--- src/rtl/fnd_scan_controller.sv ---
// 4-digit FND scan controller: per-digit prescaler, digit position counter and a
// once-per-frame sequential double-dabble BCD conversion. Optional: LEADING_ZERO_BLANK_EN.
module fnd_scan_controller #(
  parameter int TICK_DIV = 100000,
  parameter int VALUE_W  = 14
) (
  input  logic               i_clk,
  input  logic               i_reset,
  input  logic               i_enable,
  input  logic [VALUE_W-1:0] i_value,
  output logic [1:0]         o_digitPosition,
  output logic [3:0]         o_bcd,
  output logic               o_blank,
  output logic               o_overflow,
  output logic               o_frameDone
);

  localparam int                 CNT_W     = (TICK_DIV > 1) ? $clog2(TICK_DIV) : 1;
  localparam logic [CNT_W-1:0]   CNT_MAX   = CNT_W'(TICK_DIV - 1);
  localparam logic [VALUE_W-1:0] VAL_MAX   = VALUE_W'(9999);
  localparam logic [3:0]         ITER_LAST = 4'(VALUE_W - 1);

  typedef enum logic [1:0] {
    S_LOAD,
    S_SHIFT,
    S_UPDATE,
    S_WAIT
  } state_t;

  state_t               state_q, state_d;
  logic [CNT_W-1:0]     cnt_q, cnt_d;
  logic [1:0]           pos_q, pos_d;
  logic [VALUE_W-1:0]   bin_q, bin_d;
  logic [15:0]          bcd_q, bcd_d;
  logic [3:0]           iter_q, iter_d;
  logic                 ovf_cap_q, ovf_cap_d;
  logic [15:0]          disp_q, disp_d;
  logic                 ovf_q, ovf_d;
  logic                 done_q, done_d;
  logic                 tick;
  logic                 frame_wrap;
  logic [15+VALUE_W:0]  dd_shift;

  function automatic logic [15:0] add3(input logic [15:0] b);
    logic [15:0] r;
    r = b;
    for (int unsigned i = 0; i < 4; i++) begin
      if (b[4*i +: 4] >= 4'd5) r[4*i +: 4] = b[4*i +: 4] + 4'd3;
    end
    return r;
  endfunction

  // Prescaler and digit position
  always_comb begin
    tick       = i_enable && (cnt_q == CNT_MAX);
    frame_wrap = tick && (pos_q == 2'd3);
    cnt_d      = cnt_q;
    pos_d      = pos_q;
    if (tick) begin
      cnt_d = '0;
      pos_d = pos_q + 2'd1;
    end else if (i_enable) begin
      cnt_d = cnt_q + CNT_W'(1);
    end
  end

  // Conversion FSM
  always_comb begin
    state_d   = state_q;
    bin_d     = bin_q;
    bcd_d     = bcd_q;
    iter_d    = iter_q;
    ovf_cap_d = ovf_cap_q;
    disp_d    = disp_q;
    ovf_d     = ovf_q;
    done_d    = 1'b0;
    dd_shift  = {add3(bcd_q), bin_q} << 1;
    unique case (state_q)
      S_LOAD: begin
        bin_d     = (i_value > VAL_MAX) ? VAL_MAX : i_value;
        ovf_cap_d = (i_value > VAL_MAX);
        bcd_d     = '0;
        iter_d    = '0;
        state_d   = S_SHIFT;
      end
      S_SHIFT: begin
        {bcd_d, bin_d} = dd_shift;
        iter_d         = iter_q + 4'd1;
        if (iter_q == ITER_LAST) state_d = S_UPDATE;
      end
      S_UPDATE: begin
        // frameDone is registered so its pulse coincides with the new digits appearing.
        disp_d  = bcd_q;
        ovf_d   = ovf_cap_q;
        done_d  = 1'b1;
        state_d = S_WAIT;
      end
      S_WAIT: begin
        if (frame_wrap) state_d = S_LOAD;
      end
      default: state_d = S_LOAD;
    endcase
  end

  always_ff @(posedge i_clk or posedge i_reset) begin
    if (i_reset) begin
      state_q   <= S_LOAD;
      cnt_q     <= '0;
      pos_q     <= '0;
      bin_q     <= '0;
      bcd_q     <= '0;
      iter_q    <= '0;
      ovf_cap_q <= 1'b0;
      disp_q    <= '0;
      ovf_q     <= 1'b0;
      done_q    <= 1'b0;
    end else begin
      state_q   <= state_d;
      cnt_q     <= cnt_d;
      pos_q     <= pos_d;
      bin_q     <= bin_d;
      bcd_q     <= bcd_d;
      iter_q    <= iter_d;
      ovf_cap_q <= ovf_cap_d;
      disp_q    <= disp_d;
      ovf_q     <= ovf_d;
      done_q    <= done_d;
    end
  end

  always_comb begin
    unique case (pos_q)
      2'd0:    o_bcd = disp_q[3:0];
      2'd1:    o_bcd = disp_q[7:4];
      2'd2:    o_bcd = disp_q[11:8];
      default: o_bcd = disp_q[15:12];
    endcase
  end

`ifdef LEADING_ZERO_BLANK_EN
  always_comb begin
    unique case (pos_q)
      2'd3:    o_blank = (disp_q[15:12] == 4'd0);
      2'd2:    o_blank = (disp_q[15:8] == 8'd0);
      2'd1:    o_blank = (disp_q[15:4] == 12'd0);
      default: o_blank = 1'b0;
    endcase
  end
`else
  assign o_blank = 1'b0;
`endif

  assign o_digitPosition = pos_q;
  assign o_overflow      = ovf_q;
  assign o_frameDone     = done_q;

endmodule

--- config.mk ---
export PLATFORM = ihp-sg13g2
export DESIGN_NAME = fnd_scan_controller
export DESIGN_NICKNAME = d
export VERILOG_FILES = /design/src/rtl/fnd_scan_controller.sv
export SDC_FILE = /design/constraint.sdc
export NUM_CORES = 1
export LEC_CHECK = 0
export BUFFER_PORTS_ARGS = -buffer_cell sg13g2_buf_4
export CORE_MARGIN = 35
export CORE_UTILIZATION = 30
export CTS_BUF_LIST = sg13g2_buf_16
export CTS_CLUSTER_DIAMETER = 150
export CTS_CLUSTER_SIZE = 7
export DETAILED_ROUTE_END_ITERATION = 7
export SLEW_MARGIN = 20
export SYNTH_ARGS = -nofsm -noshare
export SYNTH_HDL_FRONTEND = slang
export SYNTH_SLANG_ARGS = --single-unit
--- constraint.sdc ---
create_clock -name i_clk -period 2 [get_ports i_clk]
set_clock_uncertainty 0.2 [all_clocks]
set_input_delay 0.3 -clock i_clk [delete_from_list [all_inputs] [get_ports i_clk]]
set_output_delay 0.3 -clock i_clk [all_outputs]
set_load 0.005 [all_outputs]
==> results.ini, run 1 <==
[timing]
setup_ws_ns=0.5402
worstMarginPinSlew_ns=0.3558
slew_viol_final=0
rsz0062_at_grt=no
holdWs_ns=0.05491
setup_tns_ns=0
maxSlewHeadroom=0.8581
period_share=0.7299
fmax_mhz=685.0
fanout_violations=1
final.min_clock_period_ns=1.460
hold_violations=0
setup_viol=0

[route]
drc=0
avgRoutedWirePerCell_um=26.99
drt_iter0_markers=141
wirelength_um=10880
dr.pass1.iters=4
detail-route-antenna-nets=0
viasPerCell=6.486
vias=2614

[cts]
cts_buffers=17
postCtsSetupRepairBufs=0
postCtsHoldBufs=0
cts_max_path_buffers=2
cts_tree=done
ctsHtreeMaxLevel=4
cts.sinks=74
clk_pin_slew_ns=0.02
post_cts_resized=0
clockRootBuffer=buf_16
clk_latency_ns=0.21

[grt]
grt_max_degree=17
grt_pass1_wl_um=17710
track_usage=0.03237
grt_antenna_before_repair=0
grt_remaining_overflow=0
grt_pass1_vias=2776

[power_and_ir_drop]
power_mw=3.940
power-per-cell-area_nw_per_um2=511.4
p_sw_frac=0.1483
switching_power_mw=0.5844
ir_worst_vdd_v=0.004213
sequentialPowerShare=0.535
power_frac_clock=0.434
p_int_mw=3.355
p_leak_nw=883.2
p_comb_frac=0.032

[critical_path]
cpLargestDelayFamily=simple AND/OR/NAND/NOR gates
path_max_fanout=6
setup.worst_path.class=reg -> reg
crit_path_top_delay_cell=nor4_2
slowest_delay_ns=0.33
timing.critical_path.buf_inv=0
end_kind=flip-flop
crit_arrival_ns=1.34
required_ns=1.88
crit_chain=nand2_1 > or4_1 > nor4_2 > xor2_1
cp-start-kind=flip-flop

[synthesis]
ys_seq_area_frac=0.5632
syn_area_per_cell_sq_um=18.93
synthCells=340
ys_ff_latch=74
syn-num-nets=357
synth_warnings=1
ys.flop_type=dfrbpq_1
syn_area_sq_um=6437
ys_types=27

[layout]
drive_gt1_frac=0.1117
n_antenna_cell=0
synthToLayoutAreaGrowth_pct=19.67
finalNetCount=416
fin_util=0.3664

[placed_design]
gp_congestion=0.4887
post-dp-hpwl_um=8341
port_buffers=24
place_ws_ns=0.5151

[worst_hold_path]
hold_class=in -> reg

[floorplanning]
dieWidth_um=216.5
core_sq_um=21030
ios=26
die_y_um=216.5
rows=38
taps=0
initial_core_util=0.3061
fp.dieArea_sq_um=46870

[run_status]
status=finished with violations
violations=fanout limit

[flow_run]
maxCapViolations=0

==> Yosys cell counts (all sizes together) (5+ instances only) <==
| library cell | number | area (sq um) |
|---|---|---|
| or4 | 6 | 87.09 |
| nand2b | 10 | 90.72 |
| buf | 15 | 114.3 |
| a22oi | 19 | 206.1 |
| nor3 | 8 | 72.58 |
| xnor2 | 14 | 203.2 |
| o21ai | 42 | 381.0 |
| nand2 | 35 | 254.0 |
| mux2 | 25 | 453.6 |
| nand3 | 13 | 117.9 |
| nor4 | 5 | 76.20 |
| nor2 | 21 | 152.4 |
| dfrbpq | 74 | 3625 |
| and2 | 7 | 63.50 |
| a21oi | 5 | 45.36 |
| inv | 17 | 92.53 |
| a21o | 5 | 63.50 |
==> routing by layer <==
metal   GRT usage  wire length, um  vias up
Metal3    0.05509             5024       41
Metal1          -                -     1381
Metal4          0              190        2
Metal5          0               21        -
Metal2    0.07648             5641     1190
==> final timing paths <==
check	startpoint	end	slack, ns	cells after the start
min in group asynchronous	i_reset	cnt_q[5]$_DFFE_PP0P_	0.16	2
worst max-delay path	cnt_q[9]$_DFFE_PP0P_	o_digitPosition[0]$_DFFE_PP0P_	0.54	4
worst min register to register	bin_q[13]$_DFFE_PP0P_	bin_q[13]$_DFFE_PP0P_	0.09	2
worst min-delay path	i_enable	cnt_q[0]$_DFFE_PP0P_	0.05	2
max in group asynchronous	i_reset	state_q[1]$_DFFE_PP0P_	0.85	4
worst max register to register	cnt_q[9]$_DFFE_PP0P_	o_digitPosition[0]$_DFFE_PP0P_	0.54	4
==> placed cells by master (no fill, tap or decap), types with 4 or more instances in the layout <==
master / count
a21oi_1: 5
a21o_1: 5
nor2_1: 21
nand2b_1: 10
inv_1: 23
buf_1: 29
dfrbpq_1: 74
mux4_1: 4
nand3_1: 13
nand2_1: 35
xor2_1: 4
mux2_1: 25
buf_16: 17
and2_1: 7
xnor2_1: 14
buf_4: 24
nor3_1: 8
nand4_1: 4
a22oi_1: 19
or4_1: 6
o21ai_1: 42
==> state kept, by name (all words and copies together) (netlist names) <==
signal / count
bcd_q: 16
bin_q: 14
cnt_q: 17
disp_q: 16
iter_q: 4
o_digitPosition: 2
o_frameDone: 1
o_overflow: 1
ovf_cap_q: 1
state_q: 2
==> logic make-up (layout without fill, tap and decap cells) <==
family | after synthesis | count (layout) | synth area share
muxes | 29 | 29 | 0.09415
other | 1 | 1 | 0.001128
AOI/OAI and AO/OA | 71 | 71 | 0.1081
DFF | 74 | 74 | 0.5632
xor gates and xnor gates | 18 | 18 | 0.04059
and+or+nand+nor | 115 | 115 | 0.1607
buffers and inverters | 32 | 95 | 0.03213
==> metrics by stage <==
| step | std cells | instance area (sq um) |
|---|---|---|
| after CTS | 403 | 7704 |
| after global placement | 380 | 6900 |
| after detailed placement | 380 | 6900 |
| after global routing | 403 | 7704 |
| after floorplan | 340 | 6437 |
| final | 403 | 7704 |
==> power by group through the flow <==
stage	Combinational [mW]	Clock [mW]	Sequential, mW
3_3_place_gp	0.123	0	2.12
3_5_place_dp	0.126	0	2.12
5_1_grt	0.142	1.80	2.11
2_1_floorplan	0.0788	0	2.11
6_report	0.125	1.71	2.11
4_1_cts	0.127	1.73	2.11
==> cell type report <==
class / instances / area [sq um]
sequential: 74 / 3625
inverter: 17 / 92.53
timing repair buffer: 55 / 577.0
multi-input combinational: 233 / 2598
fill: 1309 / 13330
clock buffer: 17 / 771.1
tie: 1 / 7.258
clock inverter: 6 / 32.66
Note: power is estimated with default switching activity, not from simulation.
==> run 2, diff against run 1 <==
--- a/config.mk
+++ b/config.mk
@@ -5,6 +5,7 @@
 export SDC_FILE = /design/constraint.sdc
 export NUM_CORES = 1
 export LEC_CHECK = 0
+export ABC_AREA = 1
 export BUFFER_PORTS_ARGS = -buffer_cell sg13g2_buf_4
 export CORE_MARGIN = 35
 export CORE_UTILIZATION = 30
==> constraint.sdc (replaced) <==
create_clock -name i_clk -period 1.24 [get_ports i_clk]
set_clock_uncertainty 0.2 [all_clocks]
set_input_delay 0.186 -clock i_clk [delete_from_list [all_inputs] [get_ports i_clk]]
set_output_delay 0.186 -clock i_clk [all_outputs]
set_load 0.005 [all_outputs]
==> run 2 against run 1 <==
Compared with the run above:
- the flow still finishes with violations (fanout limit)
- core utilization up 3.4 points
- combinational power grew to 8.2 times the previous value
- global-route usage up 0.16 points
- worst hold slack got worse by 0.035 ns
- die area is 2.5% lower
- critical path type unchanged
==> results.ini, run 2 <==
[synthesis]
ys_types=22
synth.top_cells.by_area=dfrbpq_1 58%, nand2_1 8.8%, o21ai_1 6.3%
synthCells=386
synth_most_common_cell=nand2_1
synth_top_area_share=0.5845
synth_warnings=1
syn_area_per_cell_sq_um=16.07
synthTopCellsByCount=75 x nand2_1, 74 x dfrbpq_1, 48 x inv_1, 43 x o21ai_1, 32 x nand3_1
syn-num-nets=403
ys_seq_area_frac=0.5845
yosys.area.top_type=dfrbpq_1
syn_area_sq_um=6203
ys_ff_latch=74
ys.flop_type=dfrbpq_1

[timing]
setup_viol=0
hold_violations=0
fanout_violations=1
fmax_mhz=807.3
period_share=0.9990
final.min_clock_period_ns=1.239
rsz0062_at_grt=yes
maxSlewHeadroom=0.9193
slew_viol_final=0
worstMarginPinSlew_ns=0.2025
setup_tns_ns=0

[layout]
mostFrequentLayoutCells=71 x nand2_1, 69 x dfrbpq_1, 51 x inv_1, 43 x o21ai_1, 37 x buf_1
synthToLayoutAreaGrowth_pct=29.57
stdcell_count=491
n_antenna_cell=0
layout.cells.most_common=nand2_1
fillers=1226
reg_top3=cnt_q: 17 flops, bcd_q: 16 flops, disp_q: 16 flops
top_register=cnt_q
drive_gt1_frac=0.1772
largest_reg_flops=17
fin_util=0.4004
finalNetCount=504

[flow_run]
maxCapViolations=0

[floorplanning]
taps=0
fp.dieArea_sq_um=45710
rows=37
dieWidth_um=213.8
die_y_um=213.8
ios=26
initial_core_util=0.3090
core_sq_um=20070

[cts]
clk_latency_ns=0.21
ctsHtreeMaxLevel=4
clk_pin_slew_ns=0.02
cts_max_path_buffers=2
cts_tree=done
cts.sinks=74
cts_buffers=17
clockRootBuffer=buf_16

[critical_path]
crit_arrival_ns=1.13
ff2ff_path_depth=8
r2r_setup_slack_ns=0.001
rr_startpoint=cnt_q[3]$_DFFE_PP0P_
critical_path.startpoint=cnt_q[3]$_DFFE_PP0P_
end_kind=flip-flop
required_ns=1.13
timing.rr.end=cnt_q[9]$_DFFE_PP0P_
crit_end=cnt_q[9]$_DFFE_PP0P_
cp-start-kind=flip-flop
path_max_fanout=3
setup.worst_path.class=reg -> reg

[power_and_ir_drop]
power_mw=8.108
ir_worst_vdd_v=0.02038
power-per-cell-area_nw_per_um2=1009
p_leak_nw=809.5

[route]
drt_iter0_markers=176
avgRoutedWirePerCell_um=23.07
dr.pass1.iters=4
viasPerCell=6.063
detail-route-antenna-nets=0
wirelength_um=11330
drc=0
vias=2977

[placed_design]
gp_congestion=0.5076
port_buffers=24
dp_cells=448
post-dp-hpwl_um=8499

[grt]
grt_remaining_overflow=0
track_usage=0.03398
grt_antenna_before_repair=0
grt_pass1_vias=3003
grt_pass1_wl_um=17890
grt_max_degree=17

[worst_hold_path]
min-delay-start=i_value[4]
hold_class=in -> reg

[run_status]
violations=fanout limit
status=finished with violations

[run 2: cell count changes after synthesis, moves of 9 or more]
cell	before	now
nand2_1	35	75
inv_1	17	48
mux2_1	25	0
nand3_1	13	32
nor2b_1	0	12
xnor2_1	14	5
[run 2: critical path, cell delays in order, from the launching register on]
cell,delay (ns)
dfrbpq_1,0.18
nand2_2,0.06
nor2_2,0.08
nand3_1,0.14
buf_2,0.12
buf_2,0.07
nor3_2,0.12
a21oi_1,0.09
nor2_1,0.05
[run 2: through the flow]
stage               instance area [sq um]  hold slack [ns]  setup WS, ns
CTS                                  7947         0.001445    -0.0004041
finish                               8038          0.01961      0.001251
detailed placement                   6866          0.08007     -0.005822
global placement                     6866          0.07949       0.04103
floorplan                            6205          0.05919      0.003251
global route                         8038          0.02356      -0.06804
[run 2: kinds of logic (layout without fill, tap and decap cells)]
logic type                count (synthesis)  in the layout  synth area share
and+or+nand+nor                         167            167            0.2203
AOI/OAI and AO/OA                        80             80            0.1262
DFF                                      74             74            0.5845
buffers and inverters                    58            163           0.05382
xor gates and xnor gates                  6              6           0.01404
other                                     1              1          0.001170
[run 2: worst min path at each step]
stage,to,slack [ns],cells after the start
after floorplan,cnt_q[0]$_DFFE_PP0P_,0.06,1
after global placement,iter_q[2]$_DFFE_PP0P_,0.08,2
after detailed placement,iter_q[2]$_DFFE_PP0P_,0.08,2
after CTS,bin_q[4]$_DFFE_PP0P_,0.001,4
after global routing,bin_q[4]$_DFFE_PP0P_,0.02,4
final,bin_q[4]$_DFFE_PP0P_,0.02,4
[run 2: per-layer routing]
metal   GRT usage  routed length, um  part of all wire  up-vias
Metal4  0.0003817                343             0.030        0
Metal2    0.08387               5901              0.52     1341
Metal5          0                  0                 0        -
Metal3    0.05466               5082              0.45       83
Metal1          -                  -                 -     1553
[run 2: report_power, final]
group | internal (mW) | switching, mW
Sequential | 4.02 | 0.254
Combinational | 0.445 | 0.586
Clock | 1.99 | 0.815
[run 2: what timing repair did]
action | CTS | global route
pin swaps | 0 | 10
gates cloned | 0 | 0
setup buffers | 3 | 3
hold buffers | 14 | 0
setup endpoints to repair | 6 | 49
resized for setup | 8 | 20
endpoints found under the hold margin | 14 | 0
[run 2: final cells by class]
class | count | area (sq um) | area share
flip-flops and latches | 74 | 3634 | 0.4521
multi-input cells | 253 | 2312 | 0.2876
repair buffers | 92 | 1014 | 0.1262
clock buffers | 17 | 771.1 | 0.09594
inverters | 48 | 266.7 | 0.03318
clock inverters | 6 | 32.66 | 0.004063
tie cells | 1 | 7.258 | 0.0009029
==> run 3, diff against run 2 <==
--- a/config.mk
+++ b/config.mk
@@ -13,6 +13,7 @@
 export CTS_CLUSTER_DIAMETER = 150
 export CTS_CLUSTER_SIZE = 7
 export DETAILED_ROUTE_END_ITERATION = 7
+export REMOVE_ABC_BUFFERS = 1
 export SLEW_MARGIN = 20
 export SYNTH_ARGS = -nofsm -noshare
 export SYNTH_HDL_FRONTEND = slang
==> run 3 against run 2 <==
Compared with the run above:
- the flow still finishes with violations (fanout limit)
- sequential share of layout area fell by 0.47 points
- sequential cell count did not move
- clock-buffer cell count did not move
- cell count rose by 0.41%
- clock power barely moved
- global-route usage barely moved
- critical path type unchanged
- largest power group unchanged
- highest routed layer unchanged
==> results.ini, run 3 (same netlist as run 2, synthesis figures left out) <==
[grt]
grt_pass1_wl_um=18140
grt_antenna_before_repair=0
grt_max_degree=17
track_usage=0.03406
grt_pass1_vias=3040
grt_remaining_overflow=0

[layout]
largest_reg_flops=17
finalNetCount=506
fillers=1221
reg_top3=cnt_q: 17 flops, bcd_q: 16 flops, disp_q: 16 flops
multi_input_area_sq_um=2315
n_antenna_cell=0
ff_latch_area_sq_um=3638
mostFrequentLayoutCells=72 x nand2_1, 67 x dfrbpq_1, 51 x inv_1, 43 x o21ai_1, 39 x buf_1
top_register=cnt_q
fin_area_sq_um=8130
fin_util=0.4050
drive_gt1_frac=0.1826
layout.cells.most_common=nand2_1
synthToLayoutAreaGrowth_pct=31.06
stdcell_count=493

[flow_run]
maxCapViolations=0

[worst_hold_path]
hold_class=in -> reg
min-delay-start=i_value[5]

[run_status]
status=finished with violations
violations=fanout limit

[timing]
slew_viol_final=0
holdWs_ns=0.01580
hold_violations=0
maxSlewHeadroom=0.9272
fmax_mhz=810.9
period_share=0.9945
setup_tns_ns=0
worstMarginPinSlew_ns=0.1826
fanout_violations=1
setup_viol=0
final.min_clock_period_ns=1.233
rsz0062_at_grt=yes

[power_and_ir_drop]
p_leak_nw=805.4
ir_worst_vdd_v=0.009954
p_sw_frac=0.2050
power_frac_clock=0.344
p_comb_frac=0.132
power-per-cell-area_nw_per_um2=1004
switching_power_mw=1.674
p_int_mw=6.488
sequentialPowerShare=0.524

[cts]
cts.sinks=74
ctsHtreeMaxLevel=4
clockRootBuffer=buf_16
clk_latency_ns=0.21
clk_pin_slew_ns=0.02
cts_max_path_buffers=2
cts_tree=done
cts_buffers=17

[floorplanning]
ios=26
fp.dieArea_sq_um=45710
die_y_um=213.8
dieWidth_um=213.8
core_sq_um=20070
rows=37
taps=0
initial_core_util=0.3090

[critical_path]
cp-start-kind=flip-flop
end_kind=flip-flop
ff2ff_path_depth=6
critical_path.startpoint=cnt_q[7]$_DFFE_PP0P_
setup.worst_path.class=reg -> reg
cpLargestDelayFamily=simple AND/OR/NAND/NOR gates
required_ns=1.13
r2r_setup_slack_ns=0.007
crit_arrival_ns=1.13
crit_end=cnt_q[16]$_DFFE_PP0P_
crit_path_top_delay_cell=dfrbpq_1
path_max_fanout=3
timing.critical_path.buf_inv=1
cp.depth=6
slowest_delay_ns=0.21
timing.rr.end=cnt_q[16]$_DFFE_PP0P_
crit_chain=nand4_1 > buf_1 > nor3_2 > nand2_1 > nand2b_1 > nor2b_2
rr_startpoint=cnt_q[7]$_DFFE_PP0P_

[route]
drc=0
dr.pass1.iters=4
viasPerCell=5.955
wirelength_um=11310
avgRoutedWirePerCell_um=22.94
vias=2936
drt_iter0_markers=116
detail-route-antenna-nets=0

[placed_design]
gp_congestion=0.5020
post-dp-hpwl_um=8254
port_buffers=24
dp_cells=444
place_area_sq_um=6922

run 3: cell count changes in the layout (fill, tap and decap cells not counted), sizes merged:
cell,previous run,this run
buf,95,99
dlygate4sd3,14,12
run 3: timing repair:
| item | CTS | global route |
|---|---|---|
| hold buffers | 12 | 0 |
| setup buffers | 10 | 4 |
| hold endpoints to repair | 12 | 0 |
| gates resized for setup | 10 | 17 |
| pin swaps | 3 | 9 |
| setup endpoints to repair | 9 | 26 |
run 3: cell type report:
cell class                 instances  share of cell area
clock inverter                     6            0.004017
tie                                1           0.0008927
clock buffer                      17             0.09484
sequential                        74              0.4474
multi-input combinational        253              0.2848
timing repair buffer              94              0.1352
inverter                          48             0.03281
run 3: worst min-delay path: stages:
cell	delay, ns
buf_4	0.06
nor2b_1	0.07
nand2_1	0.04
nand2_1	0.04
run 3: layer usage:
layer / track usage / routed length [um] / vias to the layer above
Metal5: 0 / 0 / -
Metal4: 0 / 244 / 0
Metal2: 0.08292 / 5992 / 1314
Metal1: - / - / 1565
Metal3: 0.05602 / 5070 / 57
run 3: worst min path at each step:
| stage | end | slack [ns] | cells after the start |
|---|---|---|---|
| final | bin_q[5]$_DFFE_PP0P_ | 0.02 | 4 |
| after global routing | bin_q[5]$_DFFE_PP0P_ | 0.009 | 4 |
| after CTS | bin_q[5]$_DFFE_PP0P_ | 0.003 | 4 |
| after detailed placement | iter_q[2]$_DFFE_PP0P_ | 0.08 | 2 |
| after global placement | iter_q[2]$_DFFE_PP0P_ | 0.08 | 2 |
| after floorplan | cnt_q[0]$_DFFE_PP0P_ | 0.06 | 1 |
run 3: power by group through the flow:
| stage | registers [mW] | logic (mW) | clock network [mW] |
|---|---|---|---|
| CTS | 4.26 | 1.06 | 2.84 |
| finish | 4.28 | 1.08 | 2.81 |
| global placement | 4.26 | 0.988 | 0 |
| floorplan | 4.23 | 0.666 | 0 |
| global route | 4.32 | 1.22 | 2.94 |
| detailed placement | 4.29 | 1.01 | 0 |
run 3: per-stage QoR:
| step | power (mW) | setup slack [ns] |
|---|---|---|
| floorplan | 4.898 | -0.6417 |
| global placement | 5.253 | 0.04417 |
| detailed placement | 5.301 | -0.008728 |
| CTS | 8.166 | -0.008483 |
| global route | 8.490 | -0.05483 |
| finish | 8.162 | 0.006773 |
